$ cat config.mk
export PLATFORM = asap7
export DESIGN_NAME = ram_loader
export DESIGN_NICKNAME = d
export VERILOG_FILES = /design/src/rtl/ram_loader_pkg.sv /design/src/rtl/ram_loader_quad_pack.sv /design/src/rtl/ram_loader.sv
export SDC_FILE = /design/constraint.sdc
export NUM_CORES = 1
export LEC_CHECK = 0
export ABC_AREA = 1
export BUFFER_PORTS_ARGS = -buffer_cell BUFx2_ASAP7_75t_R
export CORE_AREA = 1 1 17.5 17.7
export CORNER = BC
export DETAILED_ROUTE_END_ITERATION = 10
export DIE_AREA = 0 0 18.5 18.7
export PLACE_DENSITY = 0.83
export SETUP_SLACK_MARGIN = 5.0
export SYNTH_ARGS = -nofsm -noshare
export SYNTH_HDL_FRONTEND = slang
export SYNTH_SLANG_ARGS = --single-unit
export TNS_END_PERCENT = 30
$ cat constraint.sdc
# times in ps, capacitances in fF
create_clock -name clk -period 602 [get_ports clk]
set_input_delay 30.1 -clock clk [delete_from_list [all_inputs] [get_ports clk]]
set_output_delay 30.1 -clock clk [all_outputs]
set_load 3 [all_outputs]
$ cat src/rtl/ram_loader_pkg.sv
// Shared types for the RAM loader slice.
//   pkg_ram    : RAM address width and RAM operation / access size encodings.
//   pkg_loader : loader FSM states and stream framing constants.
package pkg_ram;

  localparam int unsigned RAM_ADDRW = 17;

  typedef enum logic [1:0] {
    RAM_NOP   = 2'd0,
    RAM_LOAD  = 2'd1,
    RAM_STORE = 2'd2
  } ram_op_t;

  typedef enum logic [1:0] {
    RAM_BYTE = 2'd0,
    RAM_HALF = 2'd1,
    RAM_WORD = 2'd2,
    RAM_QUAD = 2'd3
  } ram_size_t;

endpackage

package pkg_loader;

  localparam int unsigned LEN_BYTES  = 4;
  localparam int unsigned QUAD_BYTES = 8;

  typedef enum logic [3:0] {
    IDLE,
    LEN,
    QCOL,
    QST,
    BCOL,
    BST,
    SUM,
    DONE,
    ERROR
  } loader_state_t;

endpackage

$ cat src/rtl/ram_loader_quad_pack.sv
// loader_quad_pack: 64-bit shift-in byte packer for quad stores.
//   clk, rst_n : clock, asynchronous active-low reset
//   clear      : synchronous clear of fill counter and packed bytes
//   shift      : shift din in (first byte of a group ends up in [63:56])
//   din        : incoming byte
//   data       : packed group including the byte currently on din
//   full       : the next shift completes an 8-byte group
module loader_quad_pack
  import pkg_loader::*;
(
  input  logic        clk,
  input  logic        rst_n,
  input  logic        clear,
  input  logic        shift,
  input  logic [7:0]  din,
  output logic [63:0] data,
  output logic        full
);

  // Only the 7 most recent bytes are kept; the 8th is taken straight from din
  // so the completed group is available on the edge that accepts it.
  logic [55:0] data_q;
  logic [2:0]  fill_q;

  always_ff @(posedge clk or negedge rst_n) begin
    if (!rst_n) begin
      data_q <= '0;
      fill_q <= '0;
    end else if (clear) begin
      data_q <= '0;
      fill_q <= '0;
    end else if (shift) begin
      data_q <= {data_q[47:0], din};
      fill_q <= fill_q + 3'd1;
    end
  end

  assign data = {data_q, din};
  assign full = (fill_q == 3'(QUAD_BYTES - 1));

endmodule

$ cat src/rtl/ram_loader.sv
// ram_loader: loads a length-prefixed byte image into RAM.
//   clk, rst_n            : clock, asynchronous active-low reset
//   start                 : arms a load (accepted in IDLE or ERROR)
//   rx_data/valid/ready   : incoming byte stream (4-byte big-endian length, then payload)
//   ram_op/size/addr/data_in : store command; quads for full 8-byte groups, bytes for the tail
//   tx_data/valid/ready   : 8-bit payload checksum handshake
//   busy                  : high except in IDLE and ERROR
//   done                  : one-cycle pulse after the checksum handshake
//   err                   : sticky length error, cleared by the next accepted start
module ram_loader
  import pkg_ram::*, pkg_loader::*;
#(
  parameter int unsigned BASE_ADDR = 0,
  parameter int unsigned RAM_ADDRW = pkg_ram::RAM_ADDRW
) (
  input  logic                 clk,
  input  logic                 rst_n,
  input  logic                 start,
  input  logic [7:0]           rx_data,
  input  logic                 rx_valid,
  output logic                 rx_ready,
  output ram_op_t              ram_op,
  output ram_size_t            ram_size,
  output logic [RAM_ADDRW-1:0] ram_addr,
  output logic [63:0]          ram_data_in,
  output logic [7:0]           tx_data,
  output logic                 tx_valid,
  input  logic                 tx_ready,
  output logic                 busy,
  output logic                 done,
  output logic                 err
);

  localparam int unsigned RW1 = RAM_ADDRW + 1;
  localparam logic [RW1-1:0] QUAD_N = RW1'(QUAD_BYTES);
  localparam logic [32:0] CAPACITY = (33'd1 << RAM_ADDRW) - 33'(BASE_ADDR);

  loader_state_t state;
  loader_state_t fill_next;
  logic [23:0]   len_q;
  logic [1:0]    len_cnt;
  logic [RW1-1:0] rem_q;
  logic [RW1-1:0] rem_next;
  logic [7:0]    csum_q;
  logic [31:0]   n_len;
  logic          len_too_big;
  logic          rx_acc;
  logic          start_acc;
  logic [63:0]   pack_data;
  logic          pack_full;

  assign rx_acc      = rx_valid && rx_ready;
  assign start_acc   = start && ((state == IDLE) || (state == ERROR));
  assign n_len       = {len_q, rx_data};
  assign len_too_big = ({1'b0, n_len} > CAPACITY);

  loader_quad_pack u_pack (
    .clk   (clk),
    .rst_n (rst_n),
    .clear (start_acc),
    .shift (rx_acc && (state == QCOL)),
    .din   (rx_data),
    .data  (pack_data),
    .full  (pack_full)
  );

  // Remaining byte count after the current step, and the collect/sum state it
  // leads to. Shared by the length decode and both store states.
  always_comb begin
    rem_next = rem_q;
    unique case (state)
      LEN:     rem_next = n_len[RW1-1:0];
      QST:     rem_next = rem_q - QUAD_N;
      BST:     rem_next = rem_q - RW1'(1);
      default: rem_next = rem_q;
    endcase
    if (rem_next == '0) begin
      fill_next = SUM;
    end else if (rem_next >= QUAD_N) begin
      fill_next = QCOL;
    end else begin
      fill_next = BCOL;
    end
  end

  always_ff @(posedge clk or negedge rst_n) begin
    if (!rst_n) begin
      state       <= IDLE;
      rx_ready    <= 1'b0;
      ram_op      <= RAM_NOP;
      ram_size    <= RAM_BYTE;
      ram_addr    <= RAM_ADDRW'(BASE_ADDR);
      ram_data_in <= '0;
      tx_valid    <= 1'b0;
      tx_data     <= '0;
      busy        <= 1'b0;
      done        <= 1'b0;
      err         <= 1'b0;
      len_q       <= '0;
      len_cnt     <= '0;
      rem_q       <= '0;
      csum_q      <= '0;
    end else begin
      // Store command and done are single-cycle; they fall back every cycle.
      ram_op      <= RAM_NOP;
      ram_size    <= RAM_BYTE;
      ram_data_in <= '0;
      done        <= 1'b0;

      unique case (state)
        IDLE, ERROR: begin
          if (start) begin
            state    <= LEN;
            rx_ready <= 1'b1;
            busy     <= 1'b1;
            err      <= 1'b0;
            csum_q   <= '0;
            len_cnt  <= '0;
            ram_addr <= RAM_ADDRW'(BASE_ADDR);
          end
        end

        LEN: begin
          if (rx_acc) begin
            len_q   <= {len_q[15:0], rx_data};
            len_cnt <= len_cnt + 2'd1;
            if (len_cnt == 2'(LEN_BYTES - 1)) begin
              if (len_too_big) begin
                state    <= ERROR;
                rx_ready <= 1'b0;
                busy     <= 1'b0;
                err      <= 1'b1;
              end else begin
                rem_q    <= rem_next;
                state    <= fill_next;
                rx_ready <= (fill_next != SUM);
                tx_valid <= (fill_next == SUM);
                tx_data  <= csum_q;
              end
            end
          end
        end

        QCOL: begin
          if (rx_acc) begin
            csum_q <= csum_q + rx_data;
            if (pack_full) begin
              state       <= QST;
              rx_ready    <= 1'b0;
              ram_op      <= RAM_STORE;
              ram_size    <= RAM_QUAD;
              ram_data_in <= pack_data;
            end
          end
        end

        QST: begin
          rem_q    <= rem_next;
          // Address only advances when another store follows, so it never wraps.
          if (fill_next != SUM) begin
            ram_addr <= ram_addr + RAM_ADDRW'(QUAD_BYTES);
          end
          state    <= fill_next;
          rx_ready <= (fill_next != SUM);
          tx_valid <= (fill_next == SUM);
          tx_data  <= csum_q;
        end

        BCOL: begin
          if (rx_acc) begin
            csum_q      <= csum_q + rx_data;
            state       <= BST;
            rx_ready    <= 1'b0;
            ram_op      <= RAM_STORE;
            ram_data_in <= {56'd0, rx_data};
          end
        end

        BST: begin
          rem_q <= rem_next;
          if (fill_next != SUM) begin
            ram_addr <= ram_addr + RAM_ADDRW'(1);
          end
          state    <= fill_next;
          rx_ready <= (fill_next != SUM);
          tx_valid <= (fill_next == SUM);
          tx_data  <= csum_q;
        end

        SUM: begin
          if (tx_ready) begin
            tx_valid <= 1'b0;
            state    <= DONE;
            done     <= 1'b1;
          end
        end

        DONE: begin
          state <= IDLE;
          busy  <= 1'b0;
        end

        default: begin
          state <= IDLE;
        end
      endcase
    end
  end

endmodule

==> qor.log, run 1 <==
qor: outcome.outcome finished, violations left
qor: outcome.violations hold timing
qor: timing.worst_clock_skew_on_the_final_layout 6.39 ps
qor: setup_path.critical_path.endpoint_type flip-flop
qor: cells_and_area.post-route-cell-area 191 um^2
qor: setup_path.cp_cell_sequence INVx3 -> NAND2x2 -> NOR2x1 -> NAND2x1 -> OAI21x1 -> NOR2x1 -> NAND2x1 -> NOR2x1 -> NAND2x1 -> NOR2x1 -> NAND2x1 -> NOR2x1 -> AOI21x1 -> BUFx6f -> NAND3x1 -> NAND2x2
qor: timing.tns 0 ps
qor: pwr.pwr-share-comb 0.469
qor: cells_and_area.insertedDiodeCount 0
qor: timing.timing_worst_slew_pin_value 286 ps
qor: cells_and_area.final_common_cell INVx1_ASAP7_75t_R
qor: timing.fin_crit 418 ps
qor: logic_synthesis.netlist.area_leader.share 0.482
qor: logic_synthesis.main_synth_ff_type DFFASRHQNx1_ASAP7_75t_R
qor: pwr.internal_power 1.09 mW
qor: timing.setup_viol_count_final 0
qor: timing.report.final.slew_viol_count 0
qor: grt.first_global_vias 10100
qor: timing.timing.slew.headroom 0.106
qor: logic_synthesis.yosys.area_share.adder 0.00738
qor: grt.pin_count_of_the_biggest_net_entering_global_routing 120
qor: timing.share_of_the_clock_period_used_by_the_worst_path_after_layout 0.694
qor: setup_path.timing.critical_path.mode_cell NOR2x1_ASAP7_75t_R
qor: logic_synthesis.most_area_hungry_cell_type_in_the_yosys_netlist DFFASRHQNx1_ASAP7_75t_R
qor: grt.grt.m2_usage 0.260
qor: clocking.clk_sinks 211
qor: logic_synthesis.synth_seq_area_share 0.482
qor: die.die-height 18.7 um
qor: grt.global_route.usage.total 0.110
qor: clocking.cts_setup_buffers 0
qor: logic_synthesis.synth_comb_area_leader simple AND/OR/NAND/NOR gates
qor: cells_and_area.fillCellCount 1385
qor: grt.grt.busiest_layer M2
qor: logic_synthesis.synth.top_cells.by_area DFFASRHQNx1_ASAP7_75t_R (48%), NOR2x1_ASAP7_75t_R (6.8%), INVx1_ASAP7_75t_R (6.5%)
qor: logic_synthesis.post_synth_instance_area 166 um^2
qor: logic_synthesis.synth_xor_area_frac 0.00597
qor: place.detailed_place_hpwl 2170 um
qor: routing.antenna_left 0
qor: die.starting_utilization_of_the_core_area 0.612
qor: logic_synthesis.synth_async_sr_flop_share 1.00
qor: clocking.postCtsResizedCells 0
qor: setup_path.crit_arrival 477 ps
qor: worst_hold_path.timing.hold.worst.class input port to asynchronous set/reset pin
qor: die.fp.dieW 18.5 um
qor: logic_synthesis.synthesized_area_per_cell 0.139 um^2
qor: pwr.p_leak 89.5 nW
qor: pwr.switching_power 0.920 mW
qor: setup_path.worst_path_largest_cell_delay 70 ps
qor: grt.grt_pass1_wl 5030 um
qor: timing.hold_viol 1
qor: run.cap_violations 0
qor: setup_path.path_max_fanout 21
qor: clocking.ctsHtreeMaxLevel 1
qor: pwr.swShare 0.457
qor: place.routabilityCongestion 0.557
qor: cells_and_area.syn_to_final_growth 14.9%
qor: pwr.power_frac_clock 0.238
qor: grt.global_route.overflow_total 0
qor: setup_path.critical_path_required 660 ps
qor: setup_path.worst_setup_path_start_kind flip-flop
qor: routing.dr.pass1.iters 4
qor: clocking.ctsHoldBuffers 26
qor: routing.wl 3140 um
qor: cells_and_area.post_route_cells_drive_above_1_share 0.216
qor: die.core_region_area 271 um^2
qor: timing.hold_ws -1.06 ps
qor: logic_synthesis.post_synth_and_or_nand_nor_area_fraction 0.238
qor: routing.post_drt_wl_per_cell 1.90 um
qor: clocking.total_cts_buffers 25
qor: pwr.post-layout-total-power 2.01 mW
qor: pwr.p_per_area 10600 nW/um^2
qor: die.design.die.area 346 um^2
qor: logic_synthesis.ys_types 41
qor: timing.grt_setup_unrepaired no
qor: clocking.cts_max_path_buffers 3
qor: clocking.ctsRootBufferMaster BUFx4_ASAP7_75t_R
qor: timing.max_freq 2390 MHz
qor: clocking.worst_skew_pair.late_latency 75 ps
qor: die.floorplan.io_pins 111
qor: logic_synthesis.synth-compound-area-share 0.165
qor: die.rows 61
qor: logic_synthesis.total_of_warnings_raised_by_yosys 1
qor: routing.num_vias 11200
qor: grt.global_route.usage.m3 0.235
qor: routing.via_per_inst 6.77
qor: logic_synthesis.synth_seq_cells 211
qor: clocking.cts_tree done
qor: routing.drtIter0Drc 393
qor: place.placedInstanceArea 182 um^2
qor: logic_synthesis.post_synth_inst_count 1196
qor: cells_and_area.final_cell_mix INVx1_ASAP7_75t_R (246), DFFASRHQNx1_ASAP7_75t_R (211), TIEHIx1_ASAP7_75t_R (211), BUFx2_ASAP7_75t_R (142), NOR2x1_ASAP7_75t_R (129)
qor: setup_path.critical-path-slowest-cell DFFASRHQNx1_ASAP7_75t_R
qor: clocking.path_clk_slew 12 ps
qor: place.place.port_buffers 109
qor: cells_and_area.nNetsFinal 1530
qor: routing.drc_errors 0
qor: pwr.vdd_ir_drop_max 4.32 mV
qor: grt.grtUsagem4 0.0217
qor: setup_path.worst-setup-path-type flip-flop to flip-flop
qor: pwr.sequential_share_of_power 0.293
[cells in the mapped netlist (23+ instances only)]
| library cell | instances |
|---|---|
| OAI21x1_ASAP7_75t_R | 54 |
| AOI21x1_ASAP7_75t_R | 33 |
| BUFx2_ASAP7_75t_R | 43 |
| AO32x1_ASAP7_75t_R | 64 |
| DFFASRHQNx1_ASAP7_75t_R | 211 |
| NAND2x1_ASAP7_75t_R | 84 |
| NAND2x2_ASAP7_75t_R | 23 |
| AND2x2_ASAP7_75t_R | 86 |
| INVx1_ASAP7_75t_R | 246 |
| AO21x1_ASAP7_75t_R | 80 |
| NAND3x1_ASAP7_75t_R | 28 |
| NOR2x1_ASAP7_75t_R | 129 |
| AND3x1_ASAP7_75t_R | 29 |
[final timing paths]
path                       startpoint              to  slack, ps  depth (start not counted)
max                          state[0]    ram_addr[14]        184                         16
min                             rst_n  ram_data_in[3]         -1                          2
max reg2reg                  state[0]    ram_addr[14]        184                         16
min reg2reg                 len_q[11]       len_q[19]         37                          1
max in group asynchronous       rst_n      len_cnt[1]        436                          3
min in group clk           rx_data[2]        rem_q[2]          3                          5
[power groups by stage]
stage	registers, mW	clock network (mW)	logic, mW
after global placement	0.594	0	0.923
after CTS	0.588	0.481	0.941
after global routing	0.594	0.500	0.986
after detailed placement	0.595	0	0.934
after floorplan	0.547	0	0.915
final	0.589	0.479	0.945
[worst max-delay path, delay by kind of cell (launching register included)]
kind / cells / cell delay, ps
DFF: 1 / 70
buffers and inverters: 2 / 48
AOI/OAI and AO/OA: 2 / 61
and+or+nand+nor: 12 / 210
[flip-flops by register name (all words and copies together), names as in the netlist]
signal         count
ram_size           1
tx_data            8
len_cnt            2
csum_q             8
busy               1
u_pack.data_q     56
u_pack.fill_q      3
len_q             24
ram_data_in       64
rem_q             18
err                1
state              4
tx_valid           1
ram_op             1
ram_addr          17
rx_ready           1
done               1
[cells by family (layout without fill, tap and decap cells)]
| family | count (synthesis) | after routing |
|---|---|---|
| AO/OA/AOI/OAI | 253 | 253 |
| XOR/XNOR | 6 | 6 |
| adder cells (fa/ha/maj) | 6 | 6 |
| buffers and inverters | 315 | 438 |
| flip-flops | 211 | 211 |
| other | 2 | 212 |
| AND/OR/NAND/NOR | 403 | 403 |
[routing by layer]
metal	routed length, um	vias up
M4	369	90
M5	78	0
M1	-	4165
M7	0	-
M3	1630	775
M6	0	0
M2	1070	6152
[stage by stage]
stage / utilization / std cells / hold slack, ps / worst slack (ps)
after CTS: 0.703 / 1650 / 0.482 / 194
after detailed placement: 0.670 / 1579 / 39.9 / 197
after global placement: 0.669 / 1578 / 39.8 / 197
after global routing: 0.703 / 1651 / 0.0260 / 174
after floorplan: - / 1406 / 13.2 / 287
final: 0.703 / 1651 / -1.06 / 184
[cell type report]
class / count / area [um^2] / share of cell area
clock buffers: 42 / 6.65 / 0.0348
well taps: 122 / 3.56 / 0.0186
inverters: 251 / 11.1 / 0.0584
multi-input cells: 668 / 69.1 / 0.362
flip-flops and latches: 211 / 80.0 / 0.419
tie cells: 212 / 9.27 / 0.0486
clock inverters: 3 / 0.539 / 0.00283
repair buffers: 142 / 10.6 / 0.0555
No activity file was read; power rests on OpenSTA's default activity.
==> inputs of run 2 (changes only) <==
- ABC_AREA: 1 -> 0
- CORE_AREA: 1 1 17.5 17.7 -> 1 1 17.8 18
- DIE_AREA: 0 0 18.5 18.7 -> 0 0 18.8 19
- PLACE_DENSITY: 0.83 -> 0.78
- clock period: 602 -> 370 ps (I/O delays scaled with it)
==> qor.log, run 2 <==
qor: timing.hold_ws -1.42 ps [-0.361 ps]
qor: worst_hold_path.timing.hold.worst.class input port to asynchronous set/reset pin
qor: routing.num_vias 10500 [-6.5%]
qor: setup_path.r2r_start state[2]
qor: cells_and_area.post_route_cells_drive_above_1_share 0.267 [+0.0505]
qor: routing.detail_route.wirelength.m2 1020 um [-3.8%]
qor: setup_path.worst_setup_path_start_kind flip-flop
qor: timing.worst_clock_skew_on_the_final_layout 6.14 ps [-0.256 ps]
qor: grt.pin_count_of_the_biggest_net_entering_global_routing 70 [-42%]
qor: cells_and_area.multi_input_area 59.4 um^2 [-14%]
qor: cells_and_area.seqCellArea 80.0 um^2 [unchanged]
qor: setup_path.timing.rr.end ram_addr[4]
qor: routing.dr.pass1.iters 5 [+1]
qor: logic_synthesis.total_of_warnings_raised_by_yosys 1 [unchanged]
qor: timing.share_of_the_clock_period_used_by_the_worst_path_after_layout 0.947 [+0.253]
qor: clocking.ctsRootBufferMaster BUFx4_ASAP7_75t_R
qor: routing.detailroute.wirelength.m4 379 um [+2.7%]
qor: routing.m3_length 1610 um [-1.2%]
qor: pwr.power_frac_clock 0.550 [+0.312]
qor: setup_path.critical_path.endpoint_type flip-flop
qor: cells_and_area.nNetsFinal 1342 [-12%]
qor: clocking.worst_skew_pair.late_latency 73 ps [-2 ps]
qor: timing.grt_setup_unrepaired no
qor: pwr.sequential_share_of_power 0.405 [+0.112]
qor: pwr.vdd_ir_drop_max 3.47 mV [-20%]
qor: routing.antenna_left 0 [unchanged]
qor: setup_path.worst-r2r-setup-slack 19 ps [-164 ps]
qor: logic_synthesis.netlist.area_leader.share 0.533 [+0.0516]
qor: timing.setup_slack 19.5 ps [-164 ps]
qor: clocking.ctsHtreeMaxLevel 1 [unchanged]
qor: setup_path.critical_path_required 426 ps [-235 ps]
qor: setup_path.ff2ff_path_depth 10 [-6]
qor: pwr.pwr-share-comb 0.045 [-0.424]
qor: die.design.die.area 357 um^2 [+3.3%]
qor: outcome.outcome finished, violations left
qor: die.die-height 19 um [+1.6%]
qor: place.placement.setup.worst_slack 18.8 ps [-178 ps]
qor: grt.global_route.overflow_total 0 [unchanged]
qor: cells_and_area.fillCellCount 1444 [+4.3%]
qor: grt.first_global_vias 9406 [-7.0%]
qor: clocking.cts_tree done
qor: timing.timing_worst_slew_pin_value 272 ps [-14.6 ps]
qor: cells_and_area.largest_register_ff_count 64 [unchanged]
qor: cells_and_area.syn_to_final_growth 19.7%
qor: routing.drc_errors 0 [unchanged]
qor: logic_synthesis.ys_types 47 [+15%]
qor: place.routabilityCongestion 0.638 [+15%]
qor: clocking.total_cts_buffers 24 [-4.0%]
qor: pwr.p_per_area 8160 nW/um^2 [-23%]
qor: clocking.cts_setup_buffers 0 [unchanged]
qor: run.cap_violations 0 [unchanged]
qor: grt.grt_pass1_wl 4900 um [-2.7%]
qor: logic_synthesis.post_synth_inst_count 961 [-20%]
qor: timing.max_freq 2850 MHz [+19%]
qor: logic_synthesis.synthesized_area_per_cell 0.156 um^2 [+12%]
qor: timing.tns 0 ps [unchanged]
qor: cells_and_area.insertedDiodeCount 0 [unchanged]
qor: routing.drtIter0Drc 406 [+3.3%]
qor: setup_path.path_max_fanout 13 [-38%]
qor: clocking.path_clk_slew 14 ps [+2 ps]
qor: logic_synthesis.yosys-top-cells-count DFFASRHQNx1_ASAP7_75t_R (211), INVx1_ASAP7_75t_R (136), NOR2x1_ASAP7_75t_R (78), OAI22x1_ASAP7_75t_R (57), NAND2x1_ASAP7_75t_R (49)
qor: timing.timing.slew.headroom 0.151 [+0.0457]
qor: routing.post_drt_wl_per_cell 2.11 um [+11%]
qor: die.floorplan.io_pins 111 [unchanged]
qor: pwr.p_leak 102 nW [+14%]
qor: logic_synthesis.post-synth-top-count-cell DFFASRHQNx1_ASAP7_75t_R
qor: routing.highest_layer M5
qor: logic_synthesis.synth_seq_cells 211 [unchanged]
qor: pwr.swShare 0.246 [-0.211]
qor: pwr.internal_power 1.10 mW [+1.1%]
qor: cells_and_area.reg.largest.list ram_data_in (64), u_pack.data_q (56), len_q (24)
qor: routing.wl 3090 um [-1.5%]
qor: setup_path.crit_arrival 406 ps [-70 ps]
qor: setup_path.worst-setup-path-type flip-flop to flip-flop
qor: die.starting_utilization_of_the_core_area 0.535 [-0.0769]
qor: timing.report.final.slew_viol_count 0 [unchanged]
qor: clocking.clk_sinks 211 [unchanged]
qor: die.fp.dieW 18.8 um [+1.6%]
qor: timing.setup_viol_count_final 0 [unchanged]
qor: routing.via_per_inst 7.13 [+5.3%]
qor: logic_synthesis.synth_async_sr_flop_share 1.00 [unchanged]
qor: logic_synthesis.main_synth_ff_type DFFASRHQNx1_ASAP7_75t_R
qor: place.detailed_place_hpwl 2180 um [+0.47%]
qor: die.core_region_area 280 um^2 [+3.3%]
qor: clocking.cts_max_path_buffers 3 [unchanged]
qor: cells_and_area.biggest_register ram_data_in
qor: cells_and_area.final_cell_mix DFFASRHQNx1_ASAP7_75t_R (211), TIEHIx1_ASAP7_75t_R (211), BUFx2_ASAP7_75t_R (156), INVx1_ASAP7_75t_R (136), NOR2x1_ASAP7_75t_R (78)
qor: timing.fin_crit 351 ps [-67.6 ps]
qor: logic_synthesis.post_synth_instance_area 150 um^2 [-9.7%]
qor: logic_synthesis.synth.top_cells.by_area DFFASRHQNx1_ASAP7_75t_R (53%), OAI22x1_ASAP7_75t_R (5.5%), NOR2x1_ASAP7_75t_R (4.5%)
qor: die.rows 62 [+1.6%]
qor: cells_and_area.final_core_util 0.640 [-0.0629]
qor: place.place.port_buffers 109 [unchanged]
qor: timing.hold_viol 2 [+1]
qor: logic_synthesis.synth_seq_area_share 0.533 [+0.0516]
qor: outcome.violations hold timing
qor: logic_synthesis.most_area_hungry_cell_type_in_the_yosys_netlist DFFASRHQNx1_ASAP7_75t_R
qor: pwr.switching_power 0.360 mW [-61%]
qor: grt.global_route.usage.total 0.104 [-0.00540]
-- run 2: how the worst max path moves through the flow --
stage,from,to
2_1_floorplan,rem_q[7],ram_addr[10]
3_3_place_gp,state[2],ram_addr[7]
3_5_place_dp,state[2],ram_addr[4]
4_1_cts,state[2],ram_addr[7]
5_1_grt,state[2],ram_addr[7]
6_report,state[2],ram_addr[4]
-- run 2: worst max-delay path, cell delays in order, from the launching register on --
cell                     delay [ps]
DFFASRHQNx1_ASAP7_75t_R          71
NOR2x1_ASAP7_75t_R               39
NAND2x2_ASAP7_75t_R              33
AO221x1_ASAP7_75t_R              28
AND4x1_ASAP7_75t_R               27
AND4x1_ASAP7_75t_R               23
AND4x2_ASAP7_75t_R               33
AO21x1_ASAP7_75t_R               24
BUFx3_ASAP7_75t_R                21
OA21x2_ASAP7_75t_R               17
AO21x1_ASAP7_75t_R               11
-- run 2: per-stage QoR --
step           total power [mW]  cells  hold WS [ps]  cell area, um^2
2_1_floorplan             0.637   1171          1.60              159
3_3_place_gp              0.663   1377          38.2              169
3_5_place_dp              0.664   1377          37.9              169
4_1_cts                    1.47   1465          1.82              179
5_1_grt                    1.50   1465         0.791              179
6_report                   1.46   1465         -1.42              179
-- run 2: final cells by class --
cell class                      instances  share of cell area
Timing Repair Buffer                  181              0.0776
Tap cell                              124              0.0201
Multi-Input combinational cell        556               0.331
Tie cell                              212              0.0517
Inverter                              137              0.0335
Sequential cell                       211               0.446
Clock buffer                           42              0.0396
Clock inverter                          2            0.000894
-- run 2: power groups by stage --
stage	registers, mW	logic [mW]	clock network (mW)
floorplan	0.607	0.0300	0
detailed placement	0.608	0.0561	0
global placement	0.608	0.0558	0
global route	0.593	0.0700	0.836
finish	0.594	0.0655	0.805
CTS	0.594	0.0644	0.810
-- run 2: cell families (layout without fill, tap and decap cells) --
| family | count (synthesis) | count (layout) | share of synthesized area |
|---|---|---|---|
| flops | 211 | 211 | 0.533 |
| xor+xnor | 6 | 6 | 0.00651 |
| fa+ha+maj | 6 | 6 | 0.00817 |
| compound gates | 219 | 219 | 0.178 |
| buf+inv | 192 | 362 | 0.0714 |
| simple gates | 325 | 325 | 0.202 |
| other cells | 2 | 212 | 0.000583 |
-- run 2: metal layers --
| layer | up-vias | GRT usage |
|---|---|---|
| M1 | 3764 | - |
| M2 | 5789 | 0.249 |
| M3 | 805 | 0.220 |
| M4 | 92 | 0.0217 |
| M5 | 0 | 0.0203 |
| M6 | 0 | 0 |
| M7 | - | 0 |
-- run 2: what timing repair did --
item	CTS	global route
hold endpoints to repair	108	0
endpoints found under the setup margin	0	8
resized for setup	0	2
hold buffers	44	0
==> inputs of run 3 (changes only) <==
- CORE_AREA: 1 1 17.8 18 -> 1 1 12.9 24.9
- DIE_AREA: 0 0 18.8 19 -> 0 0 13.9 25.9
==> qor.log, run 3 (synthesis results as in run 2) <==
qor: routing.antenna_left 0 [unchanged]
qor: die.rows 88 [+42%]
qor: grt.first_global_vias 9509 [+1.1%]
qor: clocking.cts_tree done
qor: routing.wl 3060 um [-0.97%]
qor: setup_path.crit_arrival 408 ps [+2 ps]
qor: setup_path.critical_path_required 419 ps [-7 ps]
qor: grt.global_route.usage.total 0.102 [-0.00184]
qor: clocking.ctsHtreeMaxLevel 1 [unchanged]
qor: timing.tns 0 ps [unchanged]
qor: die.fp.dieW 13.9 um [-26%]
qor: routing.via_per_inst 7.02 [-1.6%]
qor: routing.drc_errors 0 [unchanged]
qor: setup_path.path_max_fanout 11 [-2]
qor: routing.dr.pass1.iters 4 [-1]
qor: timing.fin_crit 359 ps [+8.43 ps]
qor: routing.num_vias 10400 [-0.48%]
qor: routing.highest_layer M6
qor: grt.global_route.overflow_total 0 [unchanged]
qor: place.detailed_place_hpwl 2160 um [-0.80%]
qor: timing.grt_setup_unrepaired no
qor: cells_and_area.nNetsFinal 1320 [-1.6%]
qor: cells_and_area.final_cell_mix DFFASRHQNx1_ASAP7_75t_R (211), TIEHIx1_ASAP7_75t_R (211), BUFx2_ASAP7_75t_R (137), INVx1_ASAP7_75t_R (136), NOR2x1_ASAP7_75t_R (78)
qor: clocking.path_clk_slew 17 ps [+3 ps]
qor: timing.hold_viol 0 [-2]
qor: pwr.p_per_area 7200 nW/um^2 [-12%]
qor: clocking.clk_sinks 211 [unchanged]
qor: cells_and_area.largest_register_ff_count 64 [unchanged]
qor: outcome.outcome finished, final reports clean
qor: timing.timing_worst_slew_pin_value 150 ps [-122 ps]
qor: timing.timing.slew.headroom 0.532 [+0.381]
qor: clocking.ctsRootBufferMaster BUFx8_ASAP7_75t_R
qor: worst_hold_path.timing.hold.worst.class input port to asynchronous set/reset pin
qor: timing.share_of_the_clock_period_used_by_the_worst_path_after_layout 0.970 [+0.0228]
qor: timing.worst_clock_skew_on_the_final_layout 6.87 ps [+0.730 ps]
qor: cells_and_area.reg.largest.list ram_data_in (64), u_pack.data_q (56), len_q (24)
qor: cells_and_area.syn_to_final_growth 18.5%
qor: timing.max_freq 2790 MHz [-2.3%]
qor: die.core_region_area 281 um^2 [+0.27%]
qor: grt.grt_pass1_wl 4910 um [+0.20%]
qor: setup_path.worst-setup-path-type flip-flop to flip-flop
qor: die.design.die.area 360 um^2 [+0.79%]
qor: cells_and_area.biggest_register ram_data_in
qor: grt.pin_count_of_the_biggest_net_entering_global_routing 70 [unchanged]
qor: place.routabilityCongestion 0.611 [-4.2%]
qor: cells_and_area.insertedDiodeCount 0 [unchanged]
qor: clocking.worst_skew_pair.late_latency 62 ps [-11 ps]
qor: routing.detail_route.wirelength.m2 1040 um [+1.9%]
qor: die.die-height 25.9 um [+36%]
qor: die.floorplan.io_pins 111 [unchanged]
qor: pwr.post-layout-total-power 1.28 mW [-13%]
qor: clocking.cts_max_path_buffers 3 [unchanged]
qor: routing.detailroute.wirelength.m4 344 um [-9.2%]
qor: routing.drtIter0Drc 273 [-33%]
qor: die.starting_utilization_of_the_core_area 0.534 [-0.00144]
qor: timing.report.final.slew_viol_count 0 [unchanged]
qor: timing.hold_ws 0.0595 ps [+1.48 ps]
qor: cells_and_area.fillCellCount 1416 [-1.9%]
qor: setup_path.worst_setup_path_start_kind flip-flop
qor: timing.setup_viol_count_final 0 [unchanged]
qor: cells_and_area.post_route_cells_drive_above_1_share 0.247 [-0.0204]
qor: routing.m3_length 1610 um [+0.37%]
qor: clocking.total_cts_buffers 12 [-50%]
qor: run.cap_violations 0 [unchanged]
qor: pwr.vdd_ir_drop_max 4.39 mV [+27%]
qor: setup_path.critical_path.endpoint_type flip-flop
qor: pwr.p_leak 99.8 nW [-2.1%]
qor: place.place.port_buffers 109 [unchanged]
qor: routing.post_drt_wl_per_cell 2.07 um [-2.1%]
==> run 3: changes by cell type in the layout (fill, tap and decap cells not counted) <==
cell | before | now
BUFx4_ASAP7_75t_R | 4 | 1
BUFx12_ASAP7_75t_R | 2 | 1
INVx3_ASAP7_75t_R | 1 | 0
OR4x2_ASAP7_75t_R | 1 | 0
BUFx16f_ASAP7_75t_R | 0 | 10
BUFx8_ASAP7_75t_R | 32 | 3
INVx5_ASAP7_75t_R | 0 | 2
BUFx2_ASAP7_75t_R | 156 | 137
BUFx3_ASAP7_75t_R | 23 | 29
OR4x1_ASAP7_75t_R | 10 | 11
CKINVDCx14_ASAP7_75t_R | 0 | 1
BUFx24_ASAP7_75t_R | 1 | 0
==> run 3: through the flow <==
step | cells | util | instance area (um^2) | worst slack (ps)
after floorplan | 1171 | - | 159 | 58.4
after global placement | 1430 | 0.607 | 171 | 16.3
after detailed placement | 1430 | 0.607 | 171 | 9.38
after CTS | 1476 | 0.631 | 177 | 6.59
after global routing | 1482 | 0.633 | 178 | 6.96
final | 1482 | 0.633 | 178 | 11.0
==> run 3: repair_timing <==
action                                  4_1_cts  5_1_grt
endpoints found under the setup margin        0       10
gates resized for setup                       0        1
hold buffers                                 27        1
endpoints found under the hold margin       110        1
setup buffers                                 0        5
==> run 3: final cells by class <==
type,count,area [um^2],area share
Clock buffer,15,4.04,0.0227
Clock inverter,4,0.700,0.00394
Inverter,137,6.01,0.0338
Multi-Input combinational cell,556,59.4,0.334
Sequential cell,211,80.0,0.450
Tap cell,176,5.13,0.0289
Tie cell,212,9.27,0.0522
Timing Repair Buffer,171,13.3,0.0747
==> run 3: power by group <==
part	total (mW)	leakage, nW	switching, mW	internal, mW
clock	0.626	4.45	0.309	0.317
combinational	0.0630	71.2	0.0498	0.0132
sequential	0.591	24.1	0	0.591
total	1.28	99.8	0.359	0.921
==> run 3: worst max-delay path, cell delays in order, from the launching register on <==
cell                     delay, ps
DFFASRHQNx1_ASAP7_75t_R         69
INVx2_ASAP7_75t_R               28
AND3x1_ASAP7_75t_R              45
AND4x1_ASAP7_75t_R              28
AO32x1_ASAP7_75t_R              27
AND4x1_ASAP7_75t_R              24
AND4x2_ASAP7_75t_R              33
AO21x1_ASAP7_75t_R              36
OR2x6_ASAP7_75t_R               28
AO221x2_ASAP7_75t_R             24
==> run 3: worst paths after layout <==
check | startpoint | to | slack (ps) | cells past startpoint
setup reg to reg | state[0] | ram_addr[6] | 11 | 9
max in group asynchronous | rst_n | u_pack.data_q[10] | 272 | 4
min in group clk | rx_data[1] | ram_data_in[1] | 0.3 | 4
hold reg to reg | len_q[20] | len_q[20] | 39 | 1
setup / recovery | state[0] | ram_addr[6] | 11 | 9
hold / removal | rst_n | rem_q[13] | 0.06 | 3
==> run 3: per-layer routing <==
layer,vias up,track usage
M1,3708,-
M2,5842,0.247
M3,779,0.217
M4,69,0.0199
M5,2,0.0172
M6,0,0
M7,-,0
